Note: the PDK is modified. The flow below ran on IHP SG13G2 with a modified .lib file, in which the cells' delays, pin capacitances and power were randomly rescaled. The results are therefore not those of the original IHP SG13G2. The other PDK files (.lef, .gds, wire RC) are unchanged.

File: src/rtl/pztb_pkg.sv
`default_nettype none
// ============================================================================
//  Package     : pztb_pkg
//  Description : Shared types and constants for the 2-read/1-write memory
//                controller (memory_2r1w_ctrl) and its response FIFO.
//  Contents    : pztb_mem_ctrl_state_e - controller state (INIT sweep / RUN)
//                RSP_DEPTH             - response buffer depth per read port
//  Revision    : 1.0  initial release
// ============================================================================
package pztb_pkg;

  typedef enum logic [0:0] {
    INIT = 1'b0,
    RUN  = 1'b1
  } pztb_mem_ctrl_state_e;

  localparam int RSP_DEPTH = 2;

endpackage
`default_nettype wire

File: src/rtl/memory_ctrl_rsp_fifo.sv
`default_nettype none
// ============================================================================
//  Module      : memory_ctrl_rsp_fifo
//  Description : 2-entry valid/ready FIFO holding read responses for one
//                memory read port. The head word is held stable until popped.
//  Ports       : clk, rst_n             - clock, async active-low reset
//                in_valid/in_ready/in_data    - push side
//                out_valid/out_ready/out_data - pop side
//  Revision    : 1.0  initial release
// ============================================================================
module memory_ctrl_rsp_fifo
  import pztb_pkg::*;
#(
  parameter int DATAW = 32
) (
  input  logic             clk,
  input  logic             rst_n,
  input  logic             in_valid,
  output logic             in_ready,
  input  logic [DATAW-1:0] in_data,
  output logic             out_valid,
  input  logic             out_ready,
  output logic [DATAW-1:0] out_data
);

  logic [DATAW-1:0] mem [RSP_DEPTH];
  logic             wr_ptr;
  logic             rd_ptr;
  logic [1:0]       cnt;
  logic             push;
  logic             pop;

  assign in_ready  = (cnt != 2'd2);
  assign out_valid = (cnt != 2'd0);
  assign out_data  = mem[rd_ptr];
  assign push      = in_valid && in_ready;
  assign pop       = out_valid && out_ready;

  always_ff @(posedge clk or negedge rst_n) begin
    if (!rst_n) begin
      for (int i = 0; i < RSP_DEPTH; i++) mem[i] <= '0;
      wr_ptr <= 1'b0;
      rd_ptr <= 1'b0;
      cnt    <= 2'd0;
    end else begin
      if (push) begin
        mem[wr_ptr] <= in_data;
        wr_ptr      <= ~wr_ptr;
      end
      if (pop) rd_ptr <= ~rd_ptr;
      case ({push, pop})
        2'b10:   cnt <= cnt + 2'd1;
        2'b01:   cnt <= cnt - 2'd1;
        default: cnt <= cnt;
      endcase
    end
  end

endmodule
`default_nettype wire

File: src/rtl/memory_2r1w_ctrl.sv
`default_nettype none
// ============================================================================
//  Module      : memory_2r1w_ctrl
//  Description : Controller for a 2-read/1-write synchronous memory (read
//                latency 1). After reset it clears every word, then serves
//                one write port (A) and two independent read ports (B, C),
//                each read port with a 2-deep in-order response buffer.
//  Ports       : i_clk, i_rst_n (async active-low), o_init_done
//                write request : i_wr_valid/o_wr_ready/i_wr_addr/data/mask
//                read B / C    : i_r?_valid/o_r?_ready/i_r?_addr,
//                                o_r?_rvalid/i_r?_rready/o_r?_rdata
//                memory side   : o_adra/o_da/o_wema/o_wea/o_mea,
//                                o_adrb/o_meb/i_qb, o_adrc/o_mec/i_qc
//  Config      : PZTB_MEM_CTRL_BYPASS_EN - a read colliding with a same-cycle
//                write is accepted and returns the merged write data;
//                otherwise the colliding read is stalled one cycle.
//  Revision    : 1.0  initial release
// ============================================================================
module memory_2r1w_ctrl
  import pztb_pkg::*;
#(
  parameter int DATAW = 32,
  parameter int WORDW = 1024,
  parameter int ADDRW = $clog2(WORDW)
) (
  input  logic             i_clk,
  input  logic             i_rst_n,
  output logic             o_init_done,
  input  logic             i_wr_valid,
  output logic             o_wr_ready,
  input  logic [ADDRW-1:0] i_wr_addr,
  input  logic [DATAW-1:0] i_wr_data,
  input  logic [DATAW-1:0] i_wr_mask,
  input  logic             i_rb_valid,
  output logic             o_rb_ready,
  input  logic [ADDRW-1:0] i_rb_addr,
  output logic             o_rb_rvalid,
  input  logic             i_rb_rready,
  output logic [DATAW-1:0] o_rb_rdata,
  input  logic             i_rc_valid,
  output logic             o_rc_ready,
  input  logic [ADDRW-1:0] i_rc_addr,
  output logic             o_rc_rvalid,
  input  logic             i_rc_rready,
  output logic [DATAW-1:0] o_rc_rdata,
  output logic [ADDRW-1:0] o_adra,
  output logic [DATAW-1:0] o_da,
  output logic [DATAW-1:0] o_wema,
  output logic             o_wea,
  output logic             o_mea,
  output logic [ADDRW-1:0] o_adrb,
  output logic             o_meb,
  output logic [ADDRW-1:0] o_adrc,
  output logic             o_mec,
  input  logic [DATAW-1:0] i_qb,
  input  logic [DATAW-1:0] i_qc
);

  pztb_mem_ctrl_state_e state, state_nxt;
  logic [ADDRW-1:0]     sweep_addr;
  logic                 sweep_armed;   // keeps enables low during reset itself
  logic                 sweep_last;
  logic                 sweep_we;
  logic                 run;
  logic                 wr_fire;

  assign sweep_last  = (sweep_addr == ADDRW'(WORDW - 1));
  assign o_init_done = run;
  assign o_wr_ready  = run;
  assign wr_fire     = i_wr_valid && run;

  always_ff @(posedge i_clk or negedge i_rst_n) begin
    if (!i_rst_n) begin
      state       <= INIT;
      sweep_addr  <= '0;
      sweep_armed <= 1'b0;
    end else begin
      state       <= state_nxt;
      sweep_armed <= 1'b1;
      if (sweep_we) sweep_addr <= sweep_addr + 1'b1;
    end
  end

  always_comb begin
    state_nxt = state;
    sweep_we  = 1'b0;
    run       = 1'b0;
    case (state)
      INIT: begin
        sweep_we = sweep_armed;
        if (sweep_armed && sweep_last) state_nxt = RUN;
      end
      RUN:     run = 1'b1;
      default: state_nxt = INIT;
    endcase
  end

  // Write port: clear sweep during INIT, request writes during RUN.
  always_comb begin
    o_mea  = 1'b0;
    o_wea  = 1'b0;
    o_adra = '0;
    o_da   = '0;
    o_wema = '0;
    if (sweep_we) begin
      o_mea  = 1'b1;
      o_wea  = 1'b1;
      o_adra = sweep_addr;
      o_wema = '1;
    end else if (wr_fire) begin
      o_mea  = 1'b1;
      o_wea  = 1'b1;
      o_adra = i_wr_addr;
      o_da   = i_wr_data;
      o_wema = i_wr_mask;
    end
  end

  // Read ports handled as index 0 = B, 1 = C.
  logic [1:0]       rd_valid, rd_ready, rd_fire, rsp_valid, rsp_ready;
  logic [ADDRW-1:0] rd_addr  [2];
  logic [DATAW-1:0] rd_q     [2];
  logic [DATAW-1:0] rsp_data [2];

  assign rd_valid   = {i_rc_valid, i_rb_valid};
  assign rsp_ready  = {i_rc_rready, i_rb_rready};
  assign rd_addr[0] = i_rb_addr;
  assign rd_addr[1] = i_rc_addr;
  assign rd_q[0]    = i_qb;
  assign rd_q[1]    = i_qc;
  assign rd_fire    = rd_valid & rd_ready;

  assign o_rb_ready  = rd_ready[0];
  assign o_rc_ready  = rd_ready[1];
  assign o_rb_rvalid = rsp_valid[0];
  assign o_rc_rvalid = rsp_valid[1];
  assign o_rb_rdata  = rsp_data[0];
  assign o_rc_rdata  = rsp_data[1];
  assign o_meb       = rd_fire[0];
  assign o_mec       = rd_fire[1];
  assign o_adrb      = rd_fire[0] ? i_rb_addr : '0;
  assign o_adrc      = rd_fire[1] ? i_rc_addr : '0;

`ifdef PZTB_MEM_CTRL_BYPASS_EN
  // Write data/mask of the previous cycle, merged into a colliding read's
  // memory output (the memory itself returns pre-write data).
  logic [DATAW-1:0] byp_data, byp_mask;
  always_ff @(posedge i_clk or negedge i_rst_n) begin
    if (!i_rst_n) begin
      byp_data <= '0;
      byp_mask <= '0;
    end else if (wr_fire) begin
      byp_data <= i_wr_data;
      byp_mask <= i_wr_mask;
    end
  end
`endif

  for (genvar p = 0; p < 2; p++) begin : g_rd_port
    logic             inflight;
    logic             collide;
    logic             stall;
    logic             pop;
    logic             fifo_in_ready;
    logic [1:0]       buf_cnt;
    logic [1:0]       occupancy;
    logic [DATAW-1:0] push_data;

    assign collide = i_wr_valid && (rd_addr[p] == i_wr_addr);
    assign pop     = rsp_valid[p] && rsp_ready[p];
    // Buffer fill level recovered from the FIFO handshake flags.
    assign buf_cnt   = !fifo_in_ready ? 2'd2 : {1'b0, rsp_valid[p]};
    assign occupancy = buf_cnt + {1'b0, inflight};
    // A same-cycle pop frees a slot, so a full buffer can still accept.
    assign rd_ready[p] = run && !stall && ((occupancy - {1'b0, pop}) < 2'd2);

    always_ff @(posedge i_clk or negedge i_rst_n) begin
      if (!i_rst_n) inflight <= 1'b0;
      else          inflight <= rd_fire[p];
    end

`ifdef PZTB_MEM_CTRL_BYPASS_EN
    logic byp_hit;
    always_ff @(posedge i_clk or negedge i_rst_n) begin
      if (!i_rst_n) byp_hit <= 1'b0;
      else          byp_hit <= rd_fire[p] && collide;
    end
    assign stall     = 1'b0;
    assign push_data = byp_hit ? ((byp_data & byp_mask) | (rd_q[p] & ~byp_mask))
                               : rd_q[p];
`else
    assign stall     = collide;
    assign push_data = rd_q[p];
`endif

    memory_ctrl_rsp_fifo #(
      .DATAW (DATAW)
    ) u_rsp_fifo (
      .clk       (i_clk),
      .rst_n     (i_rst_n),
      .in_valid  (inflight),
      .in_ready  (fifo_in_ready),
      .in_data   (push_data),
      .out_valid (rsp_valid[p]),
      .out_ready (rsp_ready[p]),
      .out_data  (rsp_data[p])
    );
  end

endmodule
`default_nettype wire

File: config.mk
export PLATFORM = ihp-sg13g2
export DESIGN_NAME = memory_2r1w_ctrl
export DESIGN_NICKNAME = d
export VERILOG_FILES = /design/src/rtl/pztb_pkg.sv /design/src/rtl/memory_ctrl_rsp_fifo.sv /design/src/rtl/memory_2r1w_ctrl.sv
export SDC_FILE = /design/constraint.sdc
export NUM_CORES = 1
export LEC_CHECK = 0
export BUFFER_PORTS_ARGS = -buffer_cell sg13g2_buf_2
export CAP_MARGIN = 25
export CORE_MARGIN = 30
export CORE_UTILIZATION = 25
export DETAILED_ROUTE_END_ITERATION = 12
export LIB_FILES = /design/modified/sg13g2_stdcell_typ_1p20V_25C.lib
export PLACE_DENSITY = 0.48
export SLEW_MARGIN = 30
export SYNTH_ARGS = -nofsm -noshare
export SYNTH_HDL_FRONTEND = slang
export SYNTH_HIERARCHICAL = 1
export SYNTH_SLANG_ARGS = --single-unit
File: constraint.sdc
create_clock -name i_clk -period 1.3 [get_ports i_clk]
set_clock_uncertainty 0.15 [all_clocks]
set_input_delay 0.26 -clock i_clk [delete_from_list [all_inputs] [get_ports i_clk]]
set_output_delay 0.26 -clock i_clk [all_outputs]
set_load 0.05 [all_outputs]
File: ihp-sg13g2_excerpts/config.mk
# From ihp-sg13g2/config.mk (excerpt)
# The design's config.mk overrides what is set with ?=.
export DONT_USE_CELLS += \
sg13g2_lgcp_1 \
sg13g2_sighold \
sg13g2_slgcp_1 \
sg13g2_dfrbp_2
export IO_PLACER_V ?= Metal2
export IO_PLACER_H ?= Metal3
export MIN_ROUTING_LAYER    ?= Metal2
export MAX_ROUTING_LAYER    ?= Metal5
File: ihp-sg13g2_excerpts/tech.lef
# From ihp-sg13g2/lef/sg13g2_tech.lef (excerpt)
LAYER Metal2
  TYPE ROUTING ;
  DIRECTION VERTICAL ;
  PITCH 0.48 ;
  WIDTH 0.20 ;
END Metal2
LAYER Metal3
  TYPE ROUTING ;
  DIRECTION HORIZONTAL ;
  PITCH 0.42 ;
  WIDTH 0.20 ;
END Metal3
LAYER Metal4
  TYPE ROUTING ;
  DIRECTION VERTICAL ;
  PITCH 0.48 ;
  WIDTH 0.20 ;
END Metal4
LAYER Metal5
  TYPE ROUTING ;
  DIRECTION HORIZONTAL ;
  PITCH 0.42 ;
  WIDTH 0.20 ;
END Metal5
# From ihp-sg13g2/lef/sg13g2_stdcell.lef (excerpt)
SITE CoreSite
  CLASS CORE ;
  SIZE 0.48 BY 3.78 ;
END CoreSite
File: ihp-sg13g2_excerpts/setRC.tcl
# From ihp-sg13g2/setRC.tcl (excerpt)
# Resistance in kohm and capacitance in pF, per um of wire. Final timing uses extracted values instead.
set_layer_rc -layer Metal2 -resistance 2.53519E-03 -capacitance 1.69121E-04
set_layer_rc -layer Metal3 -resistance 1.54329E-03 -capacitance 1.82832E-04
set_layer_rc -layer Metal4 -resistance 6.31424E-04 -capacitance 1.66454E-04
set_layer_rc -layer Metal5 -resistance 6.84051E-04 -capacitance 8.57431E-05
set_wire_rc -signal -resistance 2.07259E-03 -capacitance 1.73072E-04
set_wire_rc -clock -resistance 2.48603E-03 -capacitance 1.44812E-04
File: ihp-sg13g2_excerpts/modified/cells.lib
/* modified .lib: these are not the original PDK's values */
/* Excerpt of the modified library that the flow read. It holds, for a selection of cell families,
   the type with the most instances after synthesis of run 1. Some cells of the worst setup path
   after synthesis of run 1 are included. Delay tables are given for some arcs of that path, cut to
   the rows and columns near its slews and loads. Where several tables fit an arc's edges, the
   slowest sets its delay; tables that set no delay on this path are left out. The other tables are
   samples, cut to their first index points. Other cells, attributes and tables are omitted. */
/* /design/modified/sg13g2_stdcell_typ_1p20V_25C.lib (modified) */
library (sg13g2_stdcell_typ_1p20V_25C) {
  delay_model : table_lookup;
  capacitive_load_unit (1,pf);
  leakage_power_unit : "1pW";
  time_unit : "1ns";
  voltage_unit : "1V";
  nom_voltage : 1.2;
  power_lut_template (POWER_7x7ds1) {
    variable_1 : input_transition_time;
    variable_2 : total_output_net_capacitance;
  }
  lu_table_template (TIMING_DELAY_7x7ds1) {
    variable_1 : input_net_transition;
    variable_2 : total_output_net_capacitance;
  }
  power_lut_template (passive_POWER_7x1ds1) {
    variable_1 : input_transition_time;
  }
  cell (sg13g2_a21o_1) {
    area : 12.7008;
    cell_leakage_power : 120.305;
    pin (X) {
      direction : "output";
      function : "((A1*A2)+B1)";
    }
    pin (A1) {
      direction : "input";
      capacitance : 0.00290781;
    }
    pin (A2) {
      direction : "input";
      capacitance : 0.00300385;
    }
    pin (B1) {
      direction : "input";
      capacitance : 0.00281584;
    }
  }
  cell (sg13g2_a21oi_1) {
    area : 9.072;
    pin (Y) {
      direction : "output";
      function : "!((A1*A2)+B1)";
      timing () {
        related_pin : "B1";
        timing_sense : negative_unate;
        timing_type : combinational;
        when : "(A1 * !A2)";
        cell_fall (TIMING_DELAY_7x7ds1) {
          index_1 ("0.0186, 0.0966, 0.174");
          index_2 ("0.001, 0.0234, 0.039");
          values ( \
            "0.0260455, 0.0869931, 0.127624", \
            "0.0515367, 0.141012, 0.18519", \
            "0.0651016, 0.181372, 0.233166" \
          );
        }
      }
    }
    pin (A1) {
      direction : "input";
      capacitance : 0.00322489;
    }
    pin (A2) {
      direction : "input";
      capacitance : 0.00326295;
    }
    pin (B1) {
      direction : "input";
      capacitance : 0.00307977;
    }
  }
  cell (sg13g2_and2_1) {
    area : 9.072;
    cell_leakage_power : 82.566;
    pin (X) {
      direction : "output";
      function : "(A*B)";
      timing () {
        related_pin : "A";
        timing_sense : positive_unate;
        timing_type : combinational;
        cell_rise (TIMING_DELAY_7x7ds1) {
          index_1 ("0.0186, 0.0966, 0.174");
          index_2 ("0.001, 0.0234, 0.039");
          values ( \
            "0.053701, 0.109416, 0.144816", \
            "0.0797746, 0.136278, 0.171616", \
            "0.0968849, 0.154058, 0.189579" \
          );
        }
      }
    }
    pin (A) {
      direction : "input";
      capacitance : 0.0029748;
    }
    pin (B) {
      direction : "input";
      capacitance : 0.00296726;
    }
  }
  cell (sg13g2_buf_1) {
    area : 7.2576;
    cell_leakage_power : 76.1187;
    pin (X) {
      direction : "output";
      function : "A";
      timing () {
        related_pin : "A";
        timing_sense : positive_unate;
        timing_type : combinational;
        cell_fall (TIMING_DELAY_7x7ds1) {
          index_1 ("0.0966, 0.174, 0.3294");
          index_2 ("0.039, 0.0648, 0.108");
          values ( \
            "0.141668, 0.18762, 0.264412", \
            "0.158818, 0.204892, 0.281653", \
            "0.183642, 0.229767, 0.306554" \
          );
        }
      }
    }
    pin (A) {
      direction : "input";
      capacitance : 0.00321401;
    }
  }
  cell (sg13g2_dfrbpq_1) {
    area : 48.9888;
    cell_leakage_power : 510.516;
    pin (Q) {
      direction : "output";
      function : "IQ";
      timing () {
        related_pin : "CLK";
        timing_sense : non_unate;
        timing_type : rising_edge;
        cell_rise (TIMING_DELAY_7x7ds1) {
          index_1 ("0.0186, 0.0966");
          index_2 ("0.0234, 0.039");
          values ( \
            "0.281376, 0.336387", \
            "0.329822, 0.38498" \
          );
        }
      }
    }
    pin (CLK) {
      direction : "input";
      capacitance : 0.00329592;
      internal_power () {
        rise_power (passive_POWER_7x1ds1) {
          index_1 ("0.0186, 0.0966, 0.174");
          values ( \
            "0.00684902, 0.00660951, 0.00662588" \
          );
        }
      }
    }
    pin (D) {
      direction : "input";
      capacitance : 0.00168935;
    }
    pin (RESET_B) {
      direction : "input";
      capacitance : 0.00605313;
    }
    ff (IQ,IQN) {
      clear : "RESET_B'";
      clocked_on : "CLK";
      next_state : "D";
    }
  }
  cell (sg13g2_inv_1) {
    area : 5.4432;
    cell_leakage_power : 37.1719;
    pin (Y) {
      direction : "output";
      function : "!(A)";
      timing () {
        related_pin : "A";
        timing_sense : negative_unate;
        timing_type : combinational;
        cell_rise (TIMING_DELAY_7x7ds1) {
          index_1 ("0.0186, 0.0966");
          index_2 ("0.001, 0.0234");
          values ( \
            "0.0193308, 0.0798031", \
            "0.0374434, 0.119736" \
          );
        }
      }
    }
    pin (A) {
      direction : "input";
      capacitance : 0.00375636;
    }
  }
  cell (sg13g2_mux2_1) {
    area : 18.144;
    cell_leakage_power : 174.901;
    pin (X) {
      direction : "output";
      function : "(!S*A0)+(S*A1)";
      timing () {
        related_pin : "A0";
        timing_sense : positive_unate;
        timing_type : combinational;
        cell_rise (TIMING_DELAY_7x7ds1) {
          index_1 ("0.0186, 0.0966, 0.174");
          index_2 ("0.001, 0.0234, 0.039");
          values ( \
            "0.0785401, 0.148746, 0.192875", \
            "0.113845, 0.184382, 0.228606", \
            "0.13787, 0.209294, 0.253661" \
          );
        }
      }
      internal_power () {
        related_pin : "S";
        rise_power (POWER_7x7ds1) {
          index_1 ("0.0186, 0.0966");
          index_2 ("0.001, 0.0234");
          values ( \
            "0.00580913, 0.00605272", \
            "0.00575068, 0.00598191" \
          );
        }
      }
    }
    pin (A0) {
      direction : "input";
      capacitance : 0.00311422;
    }
    pin (A1) {
      direction : "input";
      capacitance : 0.00323076;
    }
    pin (S) {
      direction : "input";
      capacitance : 0.00565635;
    }
  }
  cell (sg13g2_nand2_1) {
    area : 7.2576;
    cell_leakage_power : 58.4968;
    pin (Y) {
      direction : "output";
      function : "!(A*B)";
      timing () {
        related_pin : "A";
        timing_sense : negative_unate;
        timing_type : combinational;
        cell_rise (TIMING_DELAY_7x7ds1) {
          index_1 ("0.0186, 0.0966");
          index_2 ("0.001, 0.0234, 0.039");
          values ( \
            "0.0168113, 0.0642766, 0.096271", \
            "0.0323421, 0.0958396, 0.128975" \
          );
        }
      }
    }
    pin (A) {
      direction : "input";
      capacitance : 0.00323224;
    }
    pin (B) {
      direction : "input";
      capacitance : 0.00333549;
    }
  }
  cell (sg13g2_nor2_1) {
    area : 7.2576;
    pin (Y) {
      direction : "output";
      function : "!(A+B)";
      timing () {
        related_pin : "B";
        timing_sense : negative_unate;
        timing_type : combinational;
        cell_rise (TIMING_DELAY_7x7ds1) {
          index_1 ("0.0186, 0.0966");
          index_2 ("0.001, 0.0234");
          values ( \
            "0.0393425, 0.186351", \
            "0.0647333, 0.225539" \
          );
        }
      }
    }
    pin (A) {
      direction : "input";
      capacitance : 0.00453061;
    }
    pin (B) {
      direction : "input";
      capacitance : 0.0043494;
    }
  }
  cell (sg13g2_nor4_1) {
    area : 10.8864;
    cell_leakage_power : 95.7713;
    pin (Y) {
      direction : "output";
      function : "!(A+B+C+D)";
    }
    pin (A) {
      direction : "input";
      capacitance : 0.00445026;
    }
    pin (B) {
      direction : "input";
      capacitance : 0.00447447;
    }
    pin (C) {
      direction : "input";
      capacitance : 0.00442877;
    }
    pin (D) {
      direction : "input";
      capacitance : 0.00422056;
    }
  }
  cell (sg13g2_o21ai_1) {
    area : 9.072;
    cell_leakage_power : 100.046;
    pin (Y) {
      direction : "output";
      function : "!((A1+A2)*B1)";
      timing () {
        related_pin : "A1";
        timing_sense : negative_unate;
        timing_type : combinational;
        cell_rise (TIMING_DELAY_7x7ds1) {
          index_1 ("0.0186, 0.0966, 0.174");
          index_2 ("0.001, 0.0234, 0.039");
          values ( \
            "0.0782046, 0.261644, 0.387251", \
            "0.111558, 0.299557, 0.425496", \
            "0.133244, 0.332005, 0.458405" \
          );
        }
      }
    }
    pin (A1) {
      direction : "input";
      capacitance : 0.00475389;
    }
    pin (A2) {
      direction : "input";
      capacitance : 0.00471025;
    }
    pin (B1) {
      direction : "input";
      capacitance : 0.00452558;
    }
  }
  cell (sg13g2_or2_2) {
    area : 10.8864;
    cell_leakage_power : 137.858;
    pin (X) {
      direction : "output";
      function : "(A+B)";
      timing () {
        related_pin : "A";
        timing_sense : positive_unate;
        timing_type : combinational;
        cell_rise (TIMING_DELAY_7x7ds1) {
          index_1 ("0.0186, 0.0966, 0.174, 0.3294");
          index_2 ("0.0468, 0.078");
          values ( \
            "0.135423, 0.178204", \
            "0.17689, 0.219654", \
            "0.206803, 0.249496", \
            "0.251411, 0.29393" \
          );
        }
      }
    }
    pin (A) {
      direction : "input";
      capacitance : 0.00309467;
    }
    pin (B) {
      direction : "input";
      capacitance : 0.00287737;
    }
  }
  cell (sg13g2_tiehi) {
    area : 7.2576;
    cell_leakage_power : 54.5821;
    pin (L_HI) {
      direction : "output";
      function : "1";
    }
  }
  cell (sg13g2_xnor2_1) {
    area : 14.5152;
    cell_leakage_power : 148.023;
    pin (Y) {
      direction : "output";
      function : "!(A^B)";
      timing () {
        related_pin : "A";
        timing_sense : non_unate;
        timing_type : combinational;
        cell_rise (TIMING_DELAY_7x7ds1) {
          index_1 ("0.0186, 0.0966");
          index_2 ("0.001, 0.0234, 0.039");
          values ( \
            "0.0723468, 0.247932, 0.367542", \
            "0.108977, 0.290715, 0.410809" \
          );
        }
      }
      internal_power () {
        related_pin : "B";
        rise_power (POWER_7x7ds1) {
          index_1 ("0.0186, 0.0966, 0.174");
          index_2 ("0.001, 0.0234");
          values ( \
            "0.00493189, 0.00491139", \
            "0.00472283, 0.00482057", \
            "0.00472629, 0.00482922" \
          );
        }
      }
    }
    pin (A) {
      direction : "input";
      capacitance : 0.00781429;
    }
    pin (B) {
      direction : "input";
      capacitance : 0.00707275;
    }
  }
}
(results with the modified .lib)
Word level (Yosys, flattened, before mapping) --
Index checks and enable logic that the tools add are counted.
Word-level totals: latch bits 0, memories kept 0, bits in read-only memories 0, logic and storage cells 100, bits in registers 150, input port bits 165, memory bits (writable) 0, output and inout port bits 168
Cells by class: div/mod/pow operators 0, multipliers 0, mux-type cells 30, add/sub/neg operators 9, shift-type cells 0, reduce and logical (&&, ||, !) cells 20, equal/unequal tests 9, order comparisons 8, bitwise gates (word level) 9
Operator list (count):
- 32-bit 2-to-1 mux | 12
- 64-bit bitwise mux | 2
- 32-bit demux with 1-bit select | 2
- 10-bit 2-to-1 mux | 4
- 10-bit == test | 2
- 1-bit logical AND | 14
- 10-bit by 1-bit adder with 10-bit output (second input constant) | 1
- 10-bit == test (second input constant) | 1
- 2-bit >= comparator (second input constant) | 4
- 1-bit inverter with 2-bit output | 4
- 2-bit one-hot mux with 2 select lines | 2
- 2-bit nonzero test | 4
- 1-bit 2-to-1 mux | 6
- 2-bit by 1-bit adder with 2-bit output | 2
- 2-bit by 1-bit adder with 2-bit output (second input constant) | 2
- 2-bit by 1-bit == test with 1-bit output (second input constant) | 2
- 2-bit == test (second input constant) | 2
- 2-bit by 1-bit less-than comparator with 1-bit output (second input constant) | 2
- 2-bit less-than comparator (second input constant) | 2
- 2-bit 2-to-1 mux | 2
- 2-bit inequality test (second input constant) | 2
- 1-bit inverter | 4
- 2-bit by 1-bit subtractor with 2-bit output | 2
- 2-bit by 1-bit subtractor with 2-bit output (second input constant) | 2
- 2 further kinds | 3

Depth between registers and ports, before layout --
Gate-level depths: netlist of run 1.
depth in word-level cells 8, gate-level depth with buffers 7, mapped depth without buffers 6

Hierarchy --
Netlist of run 1, hierarchy kept.
By module, submodules not included:
- memory_ctrl_rsp_fifo | cells each 195, area an instance 5425.1 um^2, instances 2, seq. area each 3331.2 um^2
- memory_2r1w_ctrl | cells each 232, area an instance 2871.8 um^2, instances 1, seq. area each 685.8 um^2

Worst setup path before layout of run 1 --
No wires, ideal clock.
path type reg2out, start point register g_rd_port[1].u_rsp_fifo.cnt[0], end point output port o_adrc[1], data required time 0.890 ns, slack -0.823 ns, arrival time 1.713 ns, path buffers 1, stages on the path, launching flop included 7, cells stage by stage dfrbpq_1 or2_2 a21oi_1 nor2_1 a21oi_1 buf_1 nor4_1
On the way: cells in the longest elaborated chain, start to end 8, elaborated cells between the ends (all ways) 10, classes of those cells add/sub (2); order compare (1); eq/ne (1); mux (2); bitwise (1); reduce/logical (3)
Ends and longest elaborated chain:
- start: declaration | line memory_ctrl_rsp_fifo.sv:29 | logic [1:0] cnt;
- start signal: assignment | line memory_ctrl_rsp_fifo.sv:52 | 2'b10: cnt <= cnt + 2'd1;
- start signal: assignment | line memory_ctrl_rsp_fifo.sv:53 | 2'b01: cnt <= cnt - 2'd1;
- start signal: assignment | line memory_ctrl_rsp_fifo.sv:54 | default: cnt <= cnt;
- 2-bit nonzero test * | line memory_ctrl_rsp_fifo.sv:34 | assign out_valid = (cnt != 2'd0);
- named net o_rc_rvalid | line memory_2r1w_ctrl.sv:43 | output logic o_rc_rvalid,
- 2-bit 2-to-1 mux | line memory_2r1w_ctrl.sv:172 | assign buf_cnt = !fifo_in_ready ? 2'd2 : {1'b0, rsp_valid[p]};
- 2-bit by 1-bit adder with 2-bit output | line memory_2r1w_ctrl.sv:173 | assign occupancy = buf_cnt + {1'b0, inflight};
- 2-bit by 1-bit subtractor with 2-bit output * | line memory_2r1w_ctrl.sv:175 | assign rd_ready[p] = run && !stall && ((occupancy - {1'b0, pop}) < 2'd2);
- 2-bit less-than comparator * | line memory_2r1w_ctrl.sv:175
- 1-bit logical AND * | line memory_2r1w_ctrl.sv:175
- 2-bit bitwise AND * | line memory_2r1w_ctrl.sv:131 | assign rd_fire = rd_valid & rd_ready;
- 10-bit 2-to-1 mux * | line memory_2r1w_ctrl.sv:142 | assign o_adrc = rd_fire[1] ? i_rc_addr : '0;
- end: declaration | line memory_2r1w_ctrl.sv:53 | output logic [ADDRW-1:0] o_adrc,
Mark *: on every way through the listed nets, which the timed path passes. The rest lies on a longest branch.

Final worst setup path of run 1 --
start point register g_rd_port[0].u_rsp_fifo.cnt[0], end point output port o_adrb[4]
On the way: cells in the longest elaborated chain, start to end 8, elaborated cells between the ends (all ways) 10, classes of those cells add/sub (2); order compare (1); eq/ne (1); mux (2); bitwise (1); reduce/logical (3)
Ends and longest elaborated chain:
- start: declaration | line memory_ctrl_rsp_fifo.sv:29
- start signal: assignment | line memory_ctrl_rsp_fifo.sv:52
- start signal: assignment | line memory_ctrl_rsp_fifo.sv:53
- start signal: assignment | line memory_ctrl_rsp_fifo.sv:54
- 2-bit inequality test or 2-bit nonzero test (tied branches) | line memory_ctrl_rsp_fifo.sv:33, memory_ctrl_rsp_fifo.sv:34
- 2-bit 2-to-1 mux | line memory_2r1w_ctrl.sv:172
- 2-bit by 1-bit adder with 2-bit output | line memory_2r1w_ctrl.sv:173
- 2-bit by 1-bit subtractor with 2-bit output * | line memory_2r1w_ctrl.sv:175
- 2-bit less-than comparator * | line memory_2r1w_ctrl.sv:175
- 1-bit logical AND * | line memory_2r1w_ctrl.sv:175
- 2-bit bitwise AND * | line memory_2r1w_ctrl.sv:131
- 10-bit 2-to-1 mux * | line memory_2r1w_ctrl.sv:141 | assign o_adrb = rd_fire[0] ? i_rb_addr : '0;
- end: declaration | line memory_2r1w_ctrl.sv:51 | output logic [ADDRW-1:0] o_adrb,
Mark *: on every way between the ends. The rest lies on a longest branch, timed or not.

Use of the excerpt's cells after synthesis of run 1 --
Instances and area:
- mux2_1 | count 188, total area 3411.1 um^2
- dfrbpq_1 | count 150, total area 7348.3 um^2
- and2_1 | count 36, total area 326.6 um^2
- inv_1 | count 36, total area 196.0 um^2
- a21o_1 | count 34, total area 431.8 um^2
- xnor2_1 | count 31, total area 450.0 um^2
- buf_1 | count 25, total area 181.4 um^2
- nor4_1 | count 20, total area 217.7 um^2
- nand2_1 | count 13, total area 94.3 um^2
- a21oi_1 | count 9, total area 81.6 um^2
- o21ai_1 | count 4, total area 36.3 um^2
- nor2_1 | count 4, total area 29.0 um^2
- or2_2 | count 2, total area 21.8 um^2
- tiehi | count 1, total area 7.3 um^2
- other types (15) | count 69, total area 888.7 um^2
- total | count 622, total area 13721.9 um^2

Worst setup path after synthesis of run 1, arc by arc --
No wires, ideal clock.
Launch: path type reg2out, clock arrival at the launching flip-flop 0.0000 ns
Arcs:
- dfrbpq_1 | timing arc CLK to Q, transitions rise to rise, slew at the input 0.0000 ns, fanout 6, load capacitance 0.0263 pF, cell delay 0.2801 ns, output arrival 0.2801 ns
- or2_2 | timing arc A to X, transitions rise to rise, slew at the input 0.1457 ns, fanout 4, load capacitance 0.0603 pF, cell delay 0.2144 ns, output arrival 0.4944 ns
- a21oi_1 | timing arc A2 to Y, transitions rise to fall, slew at the input 0.1299 ns, fanout 1, load capacitance 0.0042 pF, cell delay 0.1128 ns, output arrival 0.6072 ns
- nor2_1 | timing arc B to Y, transitions fall to rise, slew at the input 0.0670 ns, fanout 1, load capacitance 0.0032 pF, cell delay 0.0701 ns, output arrival 0.6773 ns
- a21oi_1 | timing arc B1 to Y, transitions rise to fall, slew at the input 0.0619 ns, fanout 3, load capacitance 0.0122 pF, cell delay 0.0784 ns, output arrival 0.7557 ns
- buf_1 | timing arc A to X, transitions fall to fall, slew at the input 0.1098 ns, fanout 10, load capacitance 0.0450 pF, cell delay 0.1552 ns, output arrival 0.9109 ns
- nor4_1 | timing arc B to Y, transitions fall to rise, slew at the input 0.1158 ns, fanout 1, load capacitance 0.0500 pF, cell delay 0.8021 ns, output arrival 1.7130 ns
At the end point: arrival time 1.7130 ns, data required time 0.8900 ns, slack -0.8230 ns

(results with the modified .lib)
==> metrics.txt, run 1 <==
Post-Synthesis Cells=622; Clk Latency, worst-skew pair=330 ps; DR WL/cell=36.42 um; first-pass GRT wire length=62.55 mm; CP arrival=1330 ps; maximum fanout along the worst path=8; Max Root-Sink Buffers=3; IO Pins=333; Peak supply drop=10490 uV; register area share after synthesis=53.55%; most frequent cells in the layout=208 x buf_2, 184 x buf_8, 176 x mux2_1, 143 x dfrbpq_1, 83 x buf_4; Netlist cell types=29; area grow syn2layout=78.33%; TritonRoute pass-1 iters=4; largest net degree at the start of global routing=17; vias in the first global route=7696; Tmin final=1741 ps; Via Count=6723; setup ws final=-440.8 ps; initial cell density of the core=25.46%; hold_sp=i_rb_rready; Die Y=294.3 um; CTS clock-pin slew for the worst setup and hold paths=30 ps; WL final=44.95 mm; PwrDens=465.9 mW/mm^2; initial antenna violation count=0; CTS tree=built; Synthesized Nets=787; RSZ-0062 raised after global routing=yes; clock root cell=buf_8; Finish-stage setup viols=167; slew margin rel.=91.74%; failing checks=fanout limit, setup timing; max cap viols=0; Slew Limit Fails=0; FMAX=574.4 MHz; fin cells=1234; Post-route DRC=0; routability cong.=0.6409; DRT antenna net count=0; Critical Path RT=890 ps; final hold violations=0; crit path from=g_rd_port[0].u_rsp_fifo/cnt[0]; Congestion Overflow GR=0; synthesized flop and latch total=150; Nets=1388; most common cell after layout, fill and taps aside=buf_2; Core Region=0.05390 mm^2; number of cell rows=61; Ant. Diodes=0; layout cell share with drive strength beyond 1=52.76%; routed vias/inst=5.448; synthesized area per cell=22.06 um^2; Overall Global Routing Usage=6.625%; Leak=1.919 uW; yosys synthesis warning count=5; die area=0.08660 mm^2; pins over their fanout limit=1; crit share post-route=133.9%; worst hold path type=in -> reg; placed cells=1083; setup_tns=-38710 ps; R2R Path Start=state; Setup CP Type=reg -> out; CP Launch Type=flop; Least-Margin Pin Slew=207.1 ps; # fillers=3060; DR iter-0 viols=251; Metal3 Use GR=11.20%; Metal2 usage=15.48%; status=complete, but fails checks; CTS Buf Count=49; Post-Syn Area=0.01372 mm^2; number of buffers added on ports=332; n_taps=0; Crit. End Element=primary output; Detail Placement HPWL=35.08 mm; grt peak-use layer=Metal2; Metal4 usage=0.2430%; Die W=294.3 um; clock sink total=150; H-Tree Depth=5
[worst max-delay path, stage by stage (launching register included)]
cell	delay (ps)
dfrbpq_2	250
or2_2	140
buf_2	70
nand2_1	30
a22oi_1	70
buf_2	90
buf_8	80
nor4_2	150
buf_4	140
[final timing paths]
check	slack (ps)	depth (start not counted)	endpoint
worst max-delay path	-440	8	o_adrb[4]
worst min register to register	230	1	g_rd_port[0].u_rsp_fifo/mem[38]
min in group asynchronous	130	2	g_rd_port[1].u_rsp_fifo/mem[11]
worst min-delay path	90	4	g_rd_port[0].u_rsp_fifo/rd_ptr
max in group asynchronous	590	4	g_rd_port[0].u_rsp_fifo/mem[17]
worst max register to register	-50	9	sweep_addr[3]
[routing by layer]
| metal | part of all wire [%] | wire (um) |
|---|---|---|
| Metal5 | 0 | 0 |
| Metal4 | 1.5 | 677 |
| Metal3 | 46 | 20840 |
| Metal2 | 52 | 23430 |
[cells by family after synthesis]
| logic type | count (synthesis) | synth area share, % |
|---|---|---|
| compound gates | 57 | 4.797 |
| simple gates | 110 | 7.815 |
| flops | 150 | 53.55 |
| mux | 192 | 25.44 |
| xor+xnor | 34 | 3.597 |
| other cells | 1 | 0.05289 |
| buf+inv | 78 | 4.747 |
[Yosys cell counts]
library cell	instances	share of area, %
or2_1	1	0.066
nand2_1	13	0.69
o21ai_1	4	0.26
nor2b_2	3	0.28
a21oi_1	9	0.60
nor2_1	4	0.21
buf_8	6	1.0
nor3_2	4	0.48
mux2_1	188	25
inv_1	36	1.4
buf_1	25	1.3
a22oi_1	10	0.79
or2_2	2	0.16
xor2_1	3	0.32
and2_1	36	2.4
buf_4	6	0.63
xnor2_1	31	3.3
nand2b_1	4	0.26
buf_2	5	0.33
nor2b_1	2	0.13
nor3_1	6	0.40
mux2_2	4	0.58
nor4_1	20	1.6
nand4_1	8	0.63
nand3_1	4	0.26
dfrbpq_1	150	54
a21o_1	34	3.1
and3_1	3	0.28
tiehi	1	0.053
[power by group]
part / total [uW] / internal (uW) / switching, uW
sequential: 4050 / 3990 / 59.8
clock: 5010 / 2910 / 2090
combinational: 2340 / 1210 / 1130
[metrics by stage]
stage / worst slack [ps] / hold WS, ps / total power [uW] / util (%) / area [um^2]
finish: -440.8 / 93.23 / 11400 / 45.40 / 24470
global route: -507.9 / 86.29 / 11870 / 45.40 / 24470
CTS: -444.9 / 76.59 / 11410 / 44.23 / 23840
detailed placement: -217.0 / 223.0 / 5634 / 34.58 / 18640
global placement: -203.3 / 221.4 / 5640 / 34.58 / 18640
floorplan: -485.7 / 210.0 / 4882 / - / 14130
[registers in the layout (all words and copies together), names as in the netlist]
| name | cells |
|---|---|
| g_rd_port.u_rsp_fifo/wr_ptr | 2 |
| g_rd_port.u_rsp_fifo/rd_ptr | 2 |
| sweep_addr | 10 |
| g_rd_port.u_rsp_fifo/cnt | 4 |
| g_rd_port.u_rsp_fifo/mem | 128 |
| g_rd_port.inflight | 2 |
| state | 1 |
| sweep_armed | 1 |
[final cells by class]
class	instances	area (um^2)	share of cell area [%]
clock buffers	62	1617	6.606
inverters	36	214.1	0.8749
multi-input cells	393	6129	25.05
flip-flops and latches	150	7361	30.08
tie cells	1	7.258	0.02966
repair buffers	592	9143	37.36
[timing repair]
item | 4_1_cts | 5_1_grt
endpoints found under the hold margin | 127 | 0
resized for setup | 357 | 79
cloned | 0 | 0
pin swaps | 79 | 15
setup buffers | 16 | 16
hold buffers | 64 | 0
endpoints found under the setup margin | 168 | 206
(Power assumes the default switching activity.)
==> run 2: changes to the inputs <==
--- a/config.mk
+++ b/config.mk
@@ -8,10 +8,10 @@
 export BUFFER_PORTS_ARGS = -buffer_cell sg13g2_buf_2
 export CAP_MARGIN = 25
 export CORE_MARGIN = 30
-export CORE_UTILIZATION = 25
+export CORE_UTILIZATION = 45
 export DETAILED_ROUTE_END_ITERATION = 12
 export LIB_FILES = /design/modified/sg13g2_stdcell_typ_1p20V_25C.lib
-export PLACE_DENSITY = 0.48
+export PLACE_DENSITY = 0.78
 export SLEW_MARGIN = 30
 export SYNTH_ARGS = -nofsm -noshare
 export SYNTH_HDL_FRONTEND = slang
(results with the modified .lib)
==> metrics.txt, run 2 (synthesized netlist as in run 1, its figures left out) <==
IO Pins=333 (unchanged); Core Region=0.03030 mm^2 (was 0.05390 mm^2); Critical Path RT=890 ps (about the same); status=complete, but fails checks (unchanged); CTS Buf Count=49 (unchanged); initial antenna violation count=0 (unchanged); clock sink total=150 (unchanged); area grow syn2layout=77.18% (was 78.33%); DRT antenna net count=0 (unchanged); Max Root-Sink Buffers=3 (unchanged); most common cell after layout, fill and taps aside=buf_2 (unchanged); Slew Limit Fails=0 (unchanged); die area=0.05505 mm^2 (was 0.08660 mm^2); setup ws final=-542.4 ps (was -440.8 ps); number of cell rows=46 (was 61); crit share post-route=141.7% (was 133.9%); Setup CP Type=reg -> out (unchanged); pins over their fanout limit=1 (unchanged); Die W=234.6 um (was 294.3 um); final core occ=80.25% (was 45.40%); Ant. Diodes=0 (unchanged); Design Power=11450 uW (was 11400 uW); TritonRoute pass-1 iters=5 (was 4); Congestion Overflow GR=0 (unchanged); failing checks=fanout limit, setup timing (unchanged); Nets=1387 (was 1388); CTS tree=built (unchanged); max cap viols=0 (unchanged); Least-Margin Pin Slew=200.0 ps (was 207.1 ps); number of flip-flops in the largest register=128 (unchanged); layout cell share with drive strength beyond 1=52.27% (was 52.76%); PwrDens=471.1 mW/mm^2 (was 465.9 mW/mm^2); first-pass GRT wire length=69.02 mm (was 62.55 mm); # fillers=903 (was 3060); CP Launch Type=flop (unchanged); initial cell density of the core=45.29% (was 25.46%); Detail Placement HPWL=31.64 mm (was 35.08 mm); Post-route DRC=0 (unchanged); vias in the first global route=7820 (was 7696); Via Count=7744 (was 6723); maximum fanout along the worst path=8 (unchanged); worst hold path type=in -> async (was in -> reg); largest net degree at the start of global routing=17 (unchanged); CTS clock-pin slew for the worst setup and hold paths=20 ps (was 30 ps); number of buffers added on ports=332 (unchanged); Top reg by flops=g_rd_port.u_rsp_fifo/mem (unchanged); Peak supply drop=8828 uV (was 10490 uV); final hold violations=0 (unchanged); FMAX=542.8 MHz (was 574.4 MHz); H-Tree Depth=5 (unchanged); routability cong.=0.6690 (was 0.6409); CP arrival=1430 ps (was 1330 ps); Finish-stage setup viols=182 (was 167); most frequent cells in the layout=217 x buf_2, 179 x mux2_1, 170 x buf_8, 142 x dfrbpq_1, 82 x buf_4 (was 208 x buf_2, 184 x buf_8, 176 x mux2_1, 143 x dfrbpq_1, 83 x buf_4); n_taps=0 (unchanged); clock root cell=buf_8 (unchanged); Die Y=234.6 um (was 294.3 um); Tmin final=1842 ps (was 1741 ps); top flop regs=g_rd_port.u_rsp_fifo/mem (128), sweep_addr (10), g_rd_port.u_rsp_fifo/cnt (4) (unchanged); Overall Global Routing Usage=11.58% (was 6.625%); DR WL/cell=42.33 um (was 36.42 um); DR iter-0 viols=577 (was 251); Leak=0.5992 uW (was 1.919 uW); Clk Latency, worst-skew pair=350 ps (was 330 ps); routed vias/inst=6.286 (was 5.448); WL final=52.15 mm (was 44.95 mm); Reg2Reg Depth=7 (was 9); RSZ-0062 raised after global routing=yes (unchanged); slew margin rel.=92.02% (was 91.74%); Crit. End Element=primary output (unchanged)
-- run 2: worst paths after layout --
kind                                                      start                         endpoint  slack (ps)
max in group asynchronous                               i_rst_n  g_rd_port[1].u_rsp_fifo/mem[54]         570
min in group i_clk                                  i_rb_rready   g_rd_port[0].u_rsp_fifo/rd_ptr         100
worst max register to register                            state                    sweep_addr[4]        -170
worst min register to register  g_rd_port[0].u_rsp_fifo/mem[18]  g_rd_port[0].u_rsp_fifo/mem[18]         230
worst max-delay path             g_rd_port[1].u_rsp_fifo/cnt[0]                        o_adrc[0]        -540
worst min-delay path                                    i_rst_n  g_rd_port[0].u_rsp_fifo/mem[37]          50
-- run 2: power by group --
part / total [uW] / switching, uW / internal (uW)
clock: 4980 / 2070 / 2910
sequential: 4050 / 61.2 / 3990
combinational: 2420 / 1230 / 1200
total: 11500 / 3360 / 8100
-- run 2: area by class of cell --
class	instances	area, um^2	share of cell area [%]
clock buffers	61	1609	6.619
tie cells	1	7.258	0.02985
multi-input cells	393	6129	25.21
repair buffers	591	8992	36.99
inverters	36	212.3	0.8731
flip-flops and latches	150	7363	30.28
-- run 2: stage by stage --
stage               setup WS [ps]  TNS (ps)  area (um^2)  hold slack, ps  instances
floorplan                  -485.7    -10400        14130           210.0        622
global placement           -215.5     -4907        18170           221.6       1060
detailed placement         -223.6     -5494        18180           222.7       1062
CTS                        -569.8    -40360        23320           32.60       1211
global route               -647.4    -53530        24310           8.179       1232
finish                     -542.4    -42880        24310           46.59       1232
-- run 2: critical path, cell delays in order (launching register included) --
cell	delay [ps]
dfrbpq_2	260
or2_2	120
a21oi_2	80
nor2_2	80
a21oi_2	80
buf_8	100
nor4_2	220
buf_4	160
-- run 2: timing repair --
item / in CTS / in global routing
resized for setup: 342 / 110
setup endpoints to repair: 170 / 225
endpoints found under the hold margin: 128 / 0
setup buffers: 25 / 31
hold buffers: 64 / 0
pin swaps: 52 / 38
-- run 2: layer usage --
layer | track usage, % | wire length, um | vias to the layer above
Metal2 | 30.28 | 27970 | 3868
Metal3 | 17.11 | 21450 | 356
Metal5 | 0 | 6 | -
Metal4 | 0.4207 | 2715 | 2
Metal1 | - | - | 3518
==> run 3: changes to the inputs <==
--- a/config.mk
+++ b/config.mk
@@ -17,3 +17,4 @@
 export SYNTH_HDL_FRONTEND = slang
 export SYNTH_HIERARCHICAL = 1
 export SYNTH_SLANG_ARGS = --single-unit
+export TNS_END_PERCENT = 5
(results with the modified .lib)
==> metrics.txt, run 3 (synthesized netlist as in run 1, its figures left out) <==
status=complete, but fails checks (unchanged); failing checks=fanout limit, setup timing (unchanged); clock sink total=150 (unchanged); final core occ=73.69% (was 80.25%); vias in the first global route=7421 (was 7820); Reg2Reg Depth=7 (unchanged); Peak supply drop=15420 uV (was 8828 uV); Critical Path RT=890 ps (about the same); clock root cell=buf_8 (unchanged); CP arrival=1400 ps (was 1430 ps); Core Region=0.03030 mm^2 (unchanged); Nets=1358 (was 1387); pins over their fanout limit=1 (unchanged); maximum fanout along the worst path=8 (unchanged); reg2reg setup slack=0 ps (was -170 ps); Max Root-Sink Buffers=3 (unchanged); R2R Path Start=g_rd_port[0].u_rsp_fifo/cnt[1] (was state); RSZ-0062 raised after global routing=yes (unchanged); TritonRoute pass-1 iters=4 (was 5); Clk Latency, worst-skew pair=330 ps (was 350 ps); Crit. End Element=primary output (unchanged); Setup CP Type=reg -> out (unchanged); layout cell share with drive strength beyond 1=44.68% (was 52.27%); setup_tns=-36380 ps (was -42880 ps); routability cong.=0.6750 (was 0.6690); setup ws final=-510.9 ps (was -542.4 ps); number of buffers added on ports=332 (unchanged); Via Count=6851 (was 7744); DRT antenna net count=0 (unchanged); Top reg by flops=g_rd_port.u_rsp_fifo/mem (unchanged); PwrDens=480.2 mW/mm^2 (was 471.1 mW/mm^2); Detail Placement HPWL=31.77 mm (was 31.64 mm); Die W=234.6 um (unchanged); H-Tree Depth=5 (unchanged); Leak=0.6518 uW (was 0.5992 uW); IO Pins=333 (unchanged); final hold violations=0 (unchanged); crit share post-route=139.3% (was 141.7%); top flop regs=g_rd_port.u_rsp_fifo/mem (128), sweep_addr (10), g_rd_port.u_rsp_fifo/cnt (4) (unchanged); Place WS=-235.3 ps (was -223.6 ps); DR WL/cell=36.35 um (was 42.33 um); Slew Limit Fails=0 (unchanged); routed vias/inst=5.700 (was 6.286); Tmin final=1811 ps (was 1842 ps); CTS clock-pin slew for the worst setup and hold paths=20 ps (about the same); Congestion Overflow GR=0 (unchanged); number of cell rows=46 (unchanged); CP Launch Type=flop (unchanged); max cap viols=0 (unchanged); largest net degree at the start of global routing=17 (unchanged); Finish-stage setup viols=166 (was 182); RR Endpoint=g_rd_port[0].u_rsp_fifo/mem[34] (was sweep_addr[4]); crit path from=g_rd_port[0].u_rsp_fifo/cnt[0] (was g_rd_port[1].u_rsp_fifo/cnt[0]); CTS Buf Count=49 (unchanged); number of flip-flops in the largest register=128 (unchanged); Post-route DRC=0 (unchanged); Worst Setup EP=o_adrb[0] (was o_adrc[0]); Least-Margin Pin Slew=210.4 ps (was 200.0 ps); most common cell after layout, fill and taps aside=buf_2 (unchanged); DR iter-0 viols=323 (was 577); slew margin rel.=91.61% (was 92.02%); Overall Global Routing Usage=10.33% (was 11.58%); initial cell density of the core=45.29% (unchanged); WL final=43.69 mm (was 52.15 mm); Ant. Diodes=0 (unchanged); initial antenna violation count=0 (unchanged); area grow syn2layout=62.69% (was 77.18%); n_taps=0 (unchanged); Design Power=10720 uW (was 11450 uW); most frequent cells in the layout=216 x buf_2, 188 x mux2_1, 160 x buf_4, 143 x dfrbpq_1, 93 x buf_8 (was 217 x buf_2, 179 x mux2_1, 170 x buf_8, 142 x dfrbpq_1, 82 x buf_4); FMAX=552.2 MHz (was 542.8 MHz); Die Y=234.6 um (unchanged); worst hold path type=in -> reg (was in -> async); die area=0.05505 mm^2 (unchanged); CTS tree=built (unchanged); first-pass GRT wire length=62.10 mm (was 69.02 mm)
[run 3: changes by cell type in the layout (fill, tap and decap cells not counted), moves of 31 or more]
| cell | previous run | this run |
|---|---|---|
| buf_4 | 82 | 160 |
| and2_1 | 3 | 34 |
| buf_8 | 170 | 93 |
| a21o_2 | 32 | 0 |
| and2_2 | 33 | 2 |
| a21o_1 | 2 | 34 |
[run 3: worst min path at each step]
stage                                          startpoint                              end  slack (ps)  depth (start not counted)
after CTS                                     i_rc_rready   g_rd_port[1].u_rsp_fifo/cnt[1]          70                          3
final                                         i_rc_rready   g_rd_port[1].u_rsp_fifo/cnt[1]         100                          3
after global routing                          i_rc_rready   g_rd_port[1].u_rsp_fifo/rd_ptr          90                          4
after detailed placement  g_rd_port[0].u_rsp_fifo/mem[11]  g_rd_port[0].u_rsp_fifo/mem[11]         220                          1
after global placement    g_rd_port[1].u_rsp_fifo/mem[50]  g_rd_port[1].u_rsp_fifo/mem[50]         220                          1
after floorplan           g_rd_port[0].u_rsp_fifo/mem[32]  g_rd_port[0].u_rsp_fifo/mem[32]         210                          1
[run 3: layer usage]
metal / up-vias / wire length, um / track usage, %
Metal1: 3465 / - / -
Metal2: 3221 / 23050 / 25.54
Metal4: 0 / 1229 / 0.2937
Metal3: 165 / 19410 / 16.45
Metal5: - / 0 / 0
[run 3: repair_timing]
| item | 4_1_cts | 5_1_grt |
|---|---|---|
| endpoints found under the hold margin | 128 | 0 |
| hold buffers | 64 | 0 |
| setup buffers | 3 | 2 |
| endpoints found under the setup margin | 189 | 223 |
| pin swaps | 27 | 13 |
| gates resized for setup | 183 | 39 |
[run 3: cell type report]
cell class	instances	area (um^2)
inverters	36	199.6
clock buffers	60	1602
multi-input cells	393	5980
tie cells	1	7.258
fillers	1127	7972
repair buffers	562	7174
flip-flops and latches	150	7361
[run 3: power breakdown]
| group | switching (uW) | internal, uW | total [uW] |
|---|---|---|---|
| Clock | 2010 | 2900 | 4910 |
| Combinational | 957 | 797 | 1750 |
| Sequential | 64.5 | 3990 | 4060 |
| Total | 3030 | 7690 | 10700 |
[run 3: stage by stage]
step                hold slack [ps]  cells  cell area (um^2)
global route                  89.89   1202             22320
floorplan                     210.0    622             14010
detailed placement            223.5   1073             18410
global placement              221.3   1073             18410
finish                        98.61   1202             22320
CTS                           67.13   1200             22080
[run 3: worst max-delay path, cell delays in order (launching register included)]
cell and delay [ps]:
dfrbpq_2 250, or2_2 100, a21o_1 120, a22oi_1 90, buf_2 100, buf_8 80
nor4_2 180, buf_4 150
